$ cat config.mk
export PLATFORM = asap7
export DESIGN_NAME = id_scanner
export DESIGN_NICKNAME = d
export VERILOG_FILES = /design/src/rtl/id_scanner_pkg.sv /design/src/rtl/id_scanner_char_class.sv /design/src/rtl/id_scanner.sv
export SDC_FILE = /design/constraint.sdc
export NUM_CORES = 1
export LEC_CHECK = 0
export BUFFER_PORTS_ARGS = -buffer_cell BUFx3_ASAP7_75t_R
export CORE_MARGIN = 1
export CORE_UTILIZATION = 40
export CORNER = TC
export CTS_CLUSTER_DIAMETER = 15
export DETAILED_ROUTE_END_ITERATION = 10
export SYNTH_ARGS = -nofsm -noshare
export SYNTH_HDL_FRONTEND = slang
export SYNTH_SLANG_ARGS = --single-unit
$ cat constraint.sdc
# times in ps, capacitances in fF
create_clock -name clk -period 420 [get_ports clk]
set_input_delay 21 -clock clk [delete_from_list [all_inputs] [get_ports clk]]
set_output_delay 21 -clock clk [all_outputs]
set_load 3 [all_outputs]
$ cat src/rtl/id_scanner_pkg.sv
// Shared types and character constants for the identifier scanner.
package id_scanner_pkg;

    typedef enum logic [1:0] {
        IDLE  = 2'd0,
        ALPHA = 2'd1,
        DIGIT = 2'd2
    } state_e;

    typedef enum logic [1:0] {
        C_LETTER = 2'd0,
        C_DIGIT  = 2'd1,
        C_OTHER  = 2'd2
    } char_class_e;

    localparam logic [7:0] CH_A_UP = 8'd65;
    localparam logic [7:0] CH_Z_UP = 8'd90;
    localparam logic [7:0] CH_A_LO = 8'd97;
    localparam logic [7:0] CH_Z_LO = 8'd122;
    localparam logic [7:0] CH_0    = 8'd48;
    localparam logic [7:0] CH_9    = 8'd57;
    localparam logic [7:0] CH_US   = 8'd95;

    function automatic logic in_range(input logic [7:0] c, input logic [7:0] lo,
                                      input logic [7:0] hi);
        return (c >= lo) && (c <= hi);
    endfunction

endpackage

$ cat src/rtl/id_scanner_char_class.sv
// Combinational character classifier: letter / digit / other.
module char_class
    import id_scanner_pkg::*;
#(
    parameter int unsigned CHAR_W = 8
) (
    input  logic [CHAR_W-1:0] char_in,
    input  logic              allow_us,
    output char_class_e       cls_c
);

    logic [7:0] low_c;
    logic       upper_set_c;

    always_comb begin
        low_c       = char_in[7:0];
        // Anything outside the 8-bit range is never part of an identifier.
        upper_set_c = |(char_in >> 8);
        cls_c       = C_OTHER;
        if (!upper_set_c) begin
            if (in_range(low_c, CH_A_UP, CH_Z_UP) || in_range(low_c, CH_A_LO, CH_Z_LO) ||
                (allow_us && (low_c == CH_US))) begin
                cls_c = C_LETTER;
            end else if (in_range(low_c, CH_0, CH_9)) begin
                cls_c = C_DIGIT;
            end
        end
    end

endmodule

$ cat src/rtl/id_scanner.sv
// Streaming recognizer for letters+ digits{MIN_DIGITS,} tokens with run/digit
// counters, a token-complete pulse and a running token count.
module id_scanner
    import id_scanner_pkg::*;
#(
    parameter int unsigned CHAR_W     = 8,
    parameter int unsigned LEN_W      = 8,
    parameter int unsigned CNT_W      = 16,
    parameter int unsigned MIN_DIGITS = 1
) (
    input  logic              clk,
    input  logic              reset,
    input  logic              valid,
    input  logic [CHAR_W-1:0] char_in,
    input  logic              allow_us,
    output logic              out,
    output logic [LEN_W-1:0]  len,
    output logic [LEN_W-1:0]  digit_cnt,
    output logic              token_done,
    output logic [CNT_W-1:0]  match_cnt
);

    localparam logic [LEN_W-1:0] LEN_MAX = '1;
    localparam logic [LEN_W-1:0] MIN_D   = LEN_W'(MIN_DIGITS);

    char_class_e      cls_c;
    state_e           state_q, state_d;
    logic [LEN_W-1:0] len_q, len_d;
    logic [LEN_W-1:0] digit_cnt_q, digit_cnt_d;
    logic             out_q, out_d;
    logic             token_done_q, token_done_d;
    logic [CNT_W-1:0] match_cnt_q, match_cnt_d;
    logic             terminate_c;

    function automatic logic [LEN_W-1:0] sat_inc(input logic [LEN_W-1:0] v);
        return (v == LEN_MAX) ? v : v + LEN_W'(1);
    endfunction

    char_class #(.CHAR_W(CHAR_W)) u_char_class (
        .char_in  (char_in),
        .allow_us (allow_us),
        .cls_c    (cls_c)
    );

    always_ff @(posedge clk) begin
        if (reset) begin
            state_q      <= IDLE;
            len_q        <= '0;
            digit_cnt_q  <= '0;
            out_q        <= 1'b0;
            token_done_q <= 1'b0;
            match_cnt_q  <= '0;
        end else begin
            state_q      <= state_d;
            len_q        <= len_d;
            digit_cnt_q  <= digit_cnt_d;
            out_q        <= out_d;
            token_done_q <= token_done_d;
            match_cnt_q  <= match_cnt_d;
        end
    end

    always_comb begin
        state_d      = state_q;
        len_d        = len_q;
        digit_cnt_d  = digit_cnt_q;
        out_d        = out_q;
        token_done_d = 1'b0;
        match_cnt_d  = match_cnt_q;
        terminate_c  = 1'b0;

        if (valid) begin
            case (state_q)
                IDLE: begin
                    len_d       = '0;
                    digit_cnt_d = '0;
                    if (cls_c == C_LETTER) begin
                        state_d = ALPHA;
                        len_d   = LEN_W'(1);
                    end
                end
                ALPHA: begin
                    if (cls_c == C_LETTER) begin
                        len_d = sat_inc(len_q);
                    end else if (cls_c == C_DIGIT) begin
                        state_d     = DIGIT;
                        len_d       = sat_inc(len_q);
                        digit_cnt_d = LEN_W'(1);
                    end else begin
                        state_d     = IDLE;
                        len_d       = '0;
                        digit_cnt_d = '0;
                    end
                end
                DIGIT: begin
                    if (cls_c == C_DIGIT) begin
                        len_d       = sat_inc(len_q);
                        digit_cnt_d = sat_inc(digit_cnt_q);
                    end else begin
                        // A letter both closes the token and opens a fresh run.
                        terminate_c = (digit_cnt_q >= MIN_D);
                        state_d     = (cls_c == C_LETTER) ? ALPHA : IDLE;
                        len_d       = (cls_c == C_LETTER) ? LEN_W'(1) : '0;
                        digit_cnt_d = '0;
                    end
                end
                default: begin
                    state_d     = IDLE;
                    len_d       = '0;
                    digit_cnt_d = '0;
                end
            endcase

            if (terminate_c) begin
                token_done_d = 1'b1;
                match_cnt_d  = match_cnt_q + CNT_W'(1);
            end
            out_d = (state_d == DIGIT) && (digit_cnt_d >= MIN_D);
        end
    end

    assign out        = out_q;
    assign len        = len_q;
    assign digit_cnt  = digit_cnt_q;
    assign token_done = token_done_q;
    assign match_cnt  = match_cnt_q;

endmodule

# After elaboration in Yosys (flattened, before gate mapping)
# Cells that the tools add are included.
# totals
reg_bits	36
input_bits	12
out_inout_bits	34
wordCells	61
# classes
add_sub_neg	3
n_lt_le_gt_ge	8
n_eq_ne	7
muxes	25
bitwise_logic	1
n_reduce_logical	11
# ops
cell	n
8-bit two-way mux	8
8-bit case mux with 3 select lines	1
16-bit by 1-bit adder with 16-bit output, second input constant	1
8-bit by 1-bit adder with 8-bit output, second input constant	2
8-bit equality test, second input constant	2
8-bit by 1-bit greater-or-equal comparator with 1-bit output, second input constant	2
8-bit by 7-bit greater-or-equal comparator with 1-bit output, second input constant	2
8-bit by 7-bit less-or-equal comparator with 1-bit output, second input constant	2
8-bit case mux with 2 select lines	1
2-bit two-way mux	7
8-bit by 7-bit equality test with 1-bit output, second input constant	1
8-bit by 6-bit greater-or-equal comparator with 1-bit output, second input constant	1
8-bit by 6-bit less-or-equal comparator with 1-bit output, second input constant	1
1-bit two-way mux	7
2-bit case mux with 3 select lines	1
1-bit logical AND	5
2-bit by 1-bit equality test with 1-bit output, second input constant	2
2-bit equality test, second input constant	2
2-bit logical NOT	2
1-bit logical OR	2
2-bit AND reduction	1
2-bit OR reduction	1
1-bit inverter	1

# Longest topological paths before layout
# Gate-level depths: netlist of run 1.
# depth
ltp_word	12
depth_mapped	8
ltp_nobuf	6

# Hierarchy
# Synthesis of run 1 repeated with hierarchy kept, for this count alone.
# unflattened
hier_cells	248
area_unflattened_um2	29.904
# modules_own_cells
mod	n_inst	cells_each	area_per_inst_um2	seq_area_each_um2
id_scanner	1	233	28.256	10.206
char_class	1	15	1.648	0.000

# Worst setup path after synthesis of run 1
# No wires, ideal clock.
# synth_path
path_kind	flip-flop to flip-flop
startpoint	register match_cnt_q[2] (netlist: match_cnt[2])
endpoint	register match_cnt_q[12] (netlist: match_cnt[12])
setup_ps	14.9
t_arrival_ps	299.3
required_time_ps	405.1
setup_slack_ps	105.7
stages_incl_launch_ff	7
synth_period_minus_slack_ps	314.3
cell_sequence	DFFHQNx1 OR3x2 OR4x1 OR4x1 OR5x1 XNOR2x1 AND2x4
# synth_between
elab_chain_len	1
# synth_lines
element	line_no	rtl
start: declaration	id_scanner.sv:32	logic [CNT_W-1:0] match_cnt_q, match_cnt_d;
start signal: assignment	id_scanner.sv:59	match_cnt_q <= match_cnt_d;
16-bit by 1-bit adder with 16-bit output	id_scanner.sv:116	match_cnt_d = match_cnt_q + CNT_W'(1);
# No other way between the ends.
# A chain may end at the register's enable or synchronous reset.

# Worst setup path in the final report of run 1
# layout_path
startpoint	register match_cnt_q[2] (netlist: match_cnt[2])
endpoint	register match_cnt_q[15] (netlist: match_cnt[15])
# The elaborated chain is that of the path after synthesis.

==> qor.yml, run 1 <==
timing:
  tightest_slew_ps: 129.6
  finClkSkew_ps: 4.269
  final-max-slew-violation-count: 0
  setup-tns-final_ps: 0
  slew-limit-headroom_pct: 59.50
  finalSetupViolations: 0
  period_minus_slack_ps: 329.0
  hold_viol: 0
  fin_crit_sh_pct: 78.33
  rsz0062_at_grt: "no"
  fmax_ghz: 3.040
grt:
  overflow: 0
  grt.total_usage_pct: 5.707
  grt_pass1_wl_um: 811
  grt_pass1_vias: 1870
  grt_max_degree: 21
power:
  p_per_area_mw_per_mm2: 4696
  leakage_nw: 33.28
  peakVddDrop_mv: 1.285
logic_synthesis:
  synth.most_common_cell: "INVx1"
  yosysTopAreaCellShare_pct: 36.19
  synth_comb_area_leader: "simple AND/OR/NAND/NOR gates"
  synth-simple-area-share_pct: 29.32
  async_flop_share_pct: 0
  synth-seq-cells: 35
  yosys-top-cells-count: "51 x INVx1, 35 x DFFHQNx1, 16 x OR3x1, 13 x NAND2x1, 12 x NOR2x1"
  synthDistinctLibCells: 29
  synth_top_area_cell: "DFFHQNx1"
  netlist_area_um2: 28.20
  synth_xor_area_share_pct: 5.326
  synthTopCellsByArea: "DFFHQNx1 36%, INVx1 7.9%, OR3x1 5.0%"
  synth_compound_area_share_pct: 18.56
  yosysSeqAreaShare_pct: 36.19
  syn_inst: 238
  synthAdderAreaFrac_pct: 0
  synth_ff_type: "DFFHQNx1"
  syn-num-nets: 250
  ys.warnings.count: 1
  avgSynthCellArea_um2: 0.1185
route:
  wl_m3_um: 229
  drt-total-wl_um: 494
  viasPerCell: 5.944
  drt-initial-drc-count: 39
  dr_wl_m4_um: 38
  drt-pass1-iter-count: 2
  avgRoutedWirePerCell_um: 1.449
  postRouteAntennaNets: 0
  drc: 0
  drt-m2-wl_um: 207
  num_vias: 2027
clock_network:
  cts_tree: "built"
  h-tree-depth: 2
  cts_made_buffers: 5
  clockBufferDepth: 2
  cts.reportedPaths.clkPinSlew_ps: 32
  clock-root-buffer: "BUFx2"
  cts_sinks: 35
  clock_latency_ps: 51
floorplan:
  core_um2: 67.80
  die_area_um2: 108.1
  rows: 30
  start_util_pct: 41.59
  die_h_um: 10.40
  die_width_um: 10.40
  design.portCount: 46
layout:
  fin_cells: 341
  antenna_cells: 0
  fin_area_um2: 33.71
  drive_above_1_share_pct: 31.32
  nets: 293
  area_growth_pct: 19.54
placed_design:
  numPortBuffers: 45
  placed_area_um2: 33.13
  dpl.cell_count: 333
  dp_hpwl_um: 379.3
  gp_congestion: 0.5336
critical_path:
  critPathKind: "register to register"
  cp.required_ps: 461
  endpoint_kind: "register"
  cp_max_fo: 7
  startpoint_type: "register"
  cp.arrival_ps: 370
status:
  status: "complete, no violations"
flow_run:
  cap_violations: 0
min_path:
  holdCritPathClass: "input pin to register"
## cell usage in the layout, fill, tap and decap left out, types with 8 or more instances in the layout
cell type and count:
OR4x1 11, OR3x1 16, NAND2x1 13, INVx1 51
AND3x1 11, OR2x2 9, BUFx3 45, AO21x1 10
OAI21x1 9, NOR2x1 12, AO221x1 8, DFFHQNx1 35
## state kept, by name, summed over array words and instances, names as in the netlist
signal,flops
digit_cnt,8
state_q,2
match_cnt,16
len,8
token_done,1
## kinds of logic (layout without fill, tap and decap cells)
logic type | after synthesis | after routing
buf+inv | 61 | 104
xor+xnor | 9 | 9
simple gates | 89 | 89
flops | 35 | 35
compound gates | 44 | 44
## layout make-up
type | count | area (um^2)
clock buffers | 6 | 0.4374
clock inverters | 1 | 0.07290
fillers | 380 | 34.09
inverters | 51 | 2.231
multi-input cells | 142 | 15.00
flip-flops and latches | 35 | 10.21
well taps | 60 | 1.750
repair buffers | 46 | 4.010
## through the flow
step,util [%],worst slack [ps],total power [mW],hold WS (ps)
global route,49.72,82.27,0.1633,3.411
floorplan,-,105.7,0.1115,47.96
global placement,48.86,93.87,0.1151,51.63
CTS,49.72,91.59,0.1596,5.277
detailed placement,48.86,91.60,0.1151,52.67
finish,49.72,91.01,0.1583,6.085
## final timing paths
check / to / cells past startpoint / startpoint / slack, ps
worst max register to register: match_cnt[15]$_SDFFE_PP0P_ / 6 / match_cnt[2]$_SDFFE_PP0P_ / 91
worst min-delay path: token_done$_SDFF_PP0_ / 3 / reset / 6
worst max-delay path: match_cnt[15]$_SDFFE_PP0P_ / 6 / match_cnt[2]$_SDFFE_PP0P_ / 91
worst min register to register: len[3]$_SDFFE_PP0P_ / 1 / len[3]$_SDFFE_PP0P_ / 65
## critical path: stages, from the launching register on
cell      delay, ps
DFFHQNx1         68
OR3x2            46
OR4x1            51
OR4x1            59
OR5x1            57
XNOR2x1          16
AND2x4           21
## power breakdown
group | switching, mW | internal (mW)
Combinational | 0.00678 | 0.00484
Sequential | 0.000820 | 0.0983
Clock | 0.0320 | 0.0155
Total | 0.0396 | 0.119
## layer usage
layer	up-vias	GRT usage, %	part of all wire (%)
M1	869	-	-
M2	1045	12.50	42
M3	87	10.45	46
M4	26	2.919	7.7
M5	0	2.152	3.4
M6	0	0	0
M7	-	0	0
## what timing repair did
item	CTS	global route
setup buffers	0	0
hold endpoints to repair	3	0
resized for setup	0	0
hold buffers	1	0
(Power assumes the default switching activity.)
==> inputs of run 2 (changes only) <==
==> constraint.sdc (replaced) <==
# times in ps, capacitances in fF
create_clock -name clk -period 330 [get_ports clk]
set_input_delay 16.5 -clock clk [delete_from_list [all_inputs] [get_ports clk]]
set_output_delay 16.5 -clock clk [all_outputs]
set_load 3 [all_outputs]
==> qor.yml, run 2 (synthesis results as in run 1) <==
status:
  status: "complete, no violations"
timing:
  setup-tns-final_ps: 0
  fmax_ghz: 3.174
  finClkSkew_ps: 6.434
  fin_crit_sh_pct: 95.46
  tightest_slew_ps: 135.2
  timing.hold.ws_ps: 8.197
  finalSetupViolations: 0
  period_minus_slack_ps: 315.0
  rsz0062_at_grt: "no"
  hold_viol: 0
  final-max-slew-violation-count: 0
  slew-limit-headroom_pct: 57.76
layout:
  antenna_cells: 0
  fin_cells: 352
  largest_reg_flops: 16
  area_growth_pct: 23.11
  nets: 303
  utilization_pct: 51.20
  fillers: 392
  mostFrequentLayoutCells: "53 x BUFx3, 51 x INVx1, 35 x DFFHQNx1"
  final_common_cell: "BUFx3"
  drive_above_1_share_pct: 33.90
grt:
  grt_max_degree: 21
  grt_pass1_vias: 1978
  grt.total_usage_pct: 5.758
  overflow: 0
  grt_pass1_wl_um: 837
floorplan:
  rows: 30
  design.portCount: 46
  die_h_um: 10.40
  core_um2: 67.80
  start_util_pct: 41.59
  die_area_um2: 108.1
  die_width_um: 10.40
placed_design:
  dpl.cell_count: 341
  gp_congestion: 0.5193
  dp_hpwl_um: 379.9
  numPortBuffers: 45
critical_path:
  cp_common_cell: "OR4x1"
  slowest_stage: "DFFHQNx1"
  critPathKind: "register to register"
  cp.required_ps: 373
  startpoint_type: "register"
  crit_chain: "OR3x2, OR4x1, OR4x1, OR5x1, XNOR2x1, AND2x4"
  endpoint_kind: "register"
  cp_top_family: "simple AND/OR/NAND/NOR gates"
  cp_max_fo: 7
  cp.arrival_ps: 358
  worstPathBufferInverterCount: 0
  worst_path_largest_cell_delay_ps: 59
route:
  drc: 0
  drt-total-wl_um: 500
  dr_wl_m4_um: 38
  drt-pass1-iter-count: 2
  postRouteAntennaNets: 0
  top_layer: "M5"
  avgRoutedWirePerCell_um: 1.420
  drt-m2-wl_um: 218
  num_vias: 2108
  viasPerCell: 5.989
  wl_m3_um: 228
  drt-initial-drc-count: 54
clock_network:
  cts_made_buffers: 5
  cts_sinks: 35
  h-tree-depth: 2
  clock-root-buffer: "BUFx2"
  cts.reportedPaths.clkPinSlew_ps: 36
  clock_latency_ps: 54
  clockBufferDepth: 2
  cts_tree: "built"
min_path:
  holdCritPathClass: "input pin to register"
flow_run:
  cap_violations: 0
power:
  leakage_nw: 35.14
  peakVddDrop_mv: 1.817
  p_per_area_mw_per_mm2: 6146
run 2: worst paths after layout:
check	startpoint	to	slack [ps]	depth (start not counted)
setup / recovery	match_cnt[2]$_SDFFE_PP0P_	match_cnt[12]$_SDFFE_PP0P_	15	6
hold reg to reg	len[3]$_SDFFE_PP0P_	len[3]$_SDFFE_PP0P_	64	1
hold / removal	reset	digit_cnt[5]$_SDFFE_PP0P_	8	4
setup reg to reg	match_cnt[2]$_SDFFE_PP0P_	match_cnt[12]$_SDFFE_PP0P_	15	6
run 2: per-layer routing:
metal	track usage, %	up-vias
M1	-	890
M2	13.18	1099
M3	10.68	94
M4	2.550	25
M5	1.729	0
M6	0	0
M7	0	-
run 2: tightest hold or removal path: cells and delay by family:
kind                   cells  cell delay (ps)
AO/OA/AOI/OAI              1               21
buffers and inverters      3               42
run 2: what timing repair did:
item                                    in CTS  in global routing
endpoints found under the setup margin       0                  0
setup buffers                                0                  0
hold buffers                                 3                  0
gates resized for setup                      0                  0
endpoints found under the hold margin       10                  0
run 2: metrics by stage:
step	instance area, um^2	setup WS [ps]	total power [mW]
finish	34.72	14.98	0.2134
global route	34.72	5.355	0.2189
CTS	34.72	14.27	0.2139
detailed placement	33.83	13.36	0.1471
global placement	33.83	16.45	0.1472
floorplan	28.20	15.73	0.1420
run 2: power breakdown:
group / total (mW) / leakage, nW / switching [mW] / internal (mW)
registers: 0.126 / 7.66 / 0.000628 / 0.125
logic: 0.0163 / 26.8 / 0.00933 / 0.00696
clock network: 0.0714 / 0.708 / 0.0470 / 0.0244
total: 0.213 / 35.1 / 0.0570 / 0.156
run 2: area by class of cell:
| cell class | count | area, um^2 | share of cell area [%] |
|---|---|---|---|
| Inverter | 51 | 2.231 | 6.426 |
| Clock inverter | 2 | 0.1895 | 0.5460 |
| Sequential cell | 35 | 10.21 | 29.40 |
| Timing Repair Buffer | 56 | 4.855 | 13.99 |
| Multi-Input combinational cell | 142 | 15.00 | 43.22 |
| Clock buffer | 6 | 0.4811 | 1.386 |
| Tap cell | 60 | 1.750 | 5.040 |
==> inputs of run 3 (changes only) <==
--- a/config.mk
+++ b/config.mk
@@ -11,6 +11,7 @@
 export CORNER = TC
 export CTS_CLUSTER_DIAMETER = 15
 export DETAILED_ROUTE_END_ITERATION = 10
+export PLACE_DENSITY = 0.65
 export SYNTH_ARGS = -nofsm -noshare
 export SYNTH_HDL_FRONTEND = slang
 export SYNTH_SLANG_ARGS = --single-unit
==> constraint.sdc (replaced) <==
# times in ps, capacitances in fF
create_clock -name clk -period 270 [get_ports clk]
set_input_delay 13.5 -clock clk [delete_from_list [all_inputs] [get_ports clk]]
set_output_delay 13.5 -clock clk [all_outputs]
set_load 3 [all_outputs]
==> qor.yml, run 3 (synthesis results as in run 1) <==
placed_design:
  pre_cts_ws_ps: -38.57
  gp_congestion: 0.5127
  numPortBuffers: 45
  dp_hpwl_um: 399.1
  placed_area_um2: 35.08
clock_network:
  cts_tree: "built"
  clockBufferDepth: 2
  h-tree-depth: 2
  clock-root-buffer: "BUFx2"
  cts_sinks: 35
  cts_made_buffers: 5
  clock_latency_ps: 53
  cts.reportedPaths.clkPinSlew_ps: 37
critical_path:
  startpoint_type: "register"
  critPathKind: "register to register"
  crit_chain: "OR3x2, OR4x1, OR4x1, OR5x1, XNOR2x1, AND2x4"
  slowest_stage: "DFFHQNx1"
  worst_path_largest_cell_delay_ps: 59
  cp_common_cell: "OR4x1"
  cp.required_ps: 313
  rrSetupSlack_ps: -18
  worstPathBufferInverterCount: 0
  cp_top_family: "simple AND/OR/NAND/NOR gates"
  endpoint_kind: "register"
  cp.arrival_ps: 331
  cp_max_fo: 7
grt:
  grt.total_usage_pct: 6.078
  grt_pass1_wl_um: 874
  m2_usage_pct: 13.66
  grt_pass1_vias: 2065
  grtUsagem4_pct: 2.882
  grtUsagem3_pct: 11.14
  overflow: 0
  grt_max_degree: 21
  grt.busiest_layer: "M2"
floorplan:
  core_um2: 67.80
  die_width_um: 10.40
  die_area_um2: 108.1
  die_h_um: 10.40
  design.portCount: 46
  start_util_pct: 41.59
  rows: 30
timing:
  rsz0062_at_grt: "yes"
  fmax_ghz: 3.470
  fin_crit_sh_pct: 106.7
  slew-limit-headroom_pct: 57.92
  period_minus_slack_ps: 288.2
  finClkSkew_ps: 5.421
  finalSetupViolations: 6
  final-max-slew-violation-count: 0
  post-route-worst-setup-slack_ps: -18.19
  tightest_slew_ps: 134.7
  hold_viol: 0
route:
  drt-total-wl_um: 519
  drc: 0
  viasPerCell: 5.744
  avgRoutedWirePerCell_um: 1.399
  num_vias: 2131
  drt-pass1-iter-count: 3
  postRouteAntennaNets: 0
  drt-initial-drc-count: 25
layout:
  drive_above_1_share_pct: 38.91
  final_common_cell: "BUFx3"
  fin_area_um2: 36.51
  nets: 322
  antenna_cells: 0
  area_growth_pct: 29.47
  largest_reg_flops: 16
  mostFrequentLayoutCells: "73 x BUFx3, 49 x INVx1, 35 x DFFHQNx1"
min_path:
  holdCritPathClass: "input pin to register"
power:
  total_power_mw: 0.2686
  p_per_area_mw_per_mm2: 7358
  leakage_nw: 39.34
  peakVddDrop_mv: 2.562
flow_run:
  cap_violations: 0
status:
  violations: "setup timing"
  status: "complete, but fails checks"
-- run 3: area by class of cell --
class                      count  area (um^2)
sequential                    35        10.21
multi-input combinational    142        15.02
inverter                      51        2.260
clock buffer                   6       0.5686
fill                         402        31.29
tap                           60        1.750
timing repair buffer          75        6.532
clock inverter                 2       0.1750
-- run 3: layer usage --
metal	up-vias	routed length, um
M1	927	-
M2	1082	217
M3	100	235
M4	22	49
M5	0	18
M6	0	0
M7	-	0
-- run 3: worst paths after layout --
path	cells past startpoint	from	end
max	6	match_cnt[2]$_SDFFE_PP0P_	match_cnt[12]$_SDFFE_PP0P_
min	4	valid	len[0]$_SDFFE_PP0P_
max reg2reg	6	match_cnt[2]$_SDFFE_PP0P_	match_cnt[12]$_SDFFE_PP0P_
min reg2reg	1	len[3]$_SDFFE_PP0P_	len[3]$_SDFFE_PP0P_
-- run 3: stage by stage --
stage | instances | hold slack (ps) | util [%] | TNS (ps)
4_1_cts | 368 | 3.313 | 53.46 | -104.0
3_5_place_dp | 355 | 40.77 | 51.74 | -224.9
2_1_floorplan | 238 | 40.46 | - | -232.5
6_report | 371 | 5.322 | 53.85 | -94.04
3_3_place_gp | 355 | 40.98 | 51.74 | -214.8
5_1_grt | 371 | 2.745 | 53.85 | -141.8
-- run 3: power breakdown --
part	switching [mW]	total [mW]	internal (mW)
sequential	0.000857	0.154	0.153
clock	0.0562	0.0945	0.0383
combinational	0.0114	0.0205	0.00906
-- run 3: timing repair --
action / CTS / global route
setup buffers: 3 / 3
pin swaps: 8 / 10
hold buffers: 2 / 0
gates cloned: 0 / 0
setup endpoints to repair: 8 / 9
resized for setup: 1 / 0
endpoints found under the hold margin: 9 / 0
-- run 3: worst register-to-register path, stage delays in order, from the launching register on --
cell and delay (ps):
DFFHQNx1 59, OR3x2 40, OR4x1 39, OR4x1 52, OR5x1 54, XNOR2x1 16, AND2x4 20
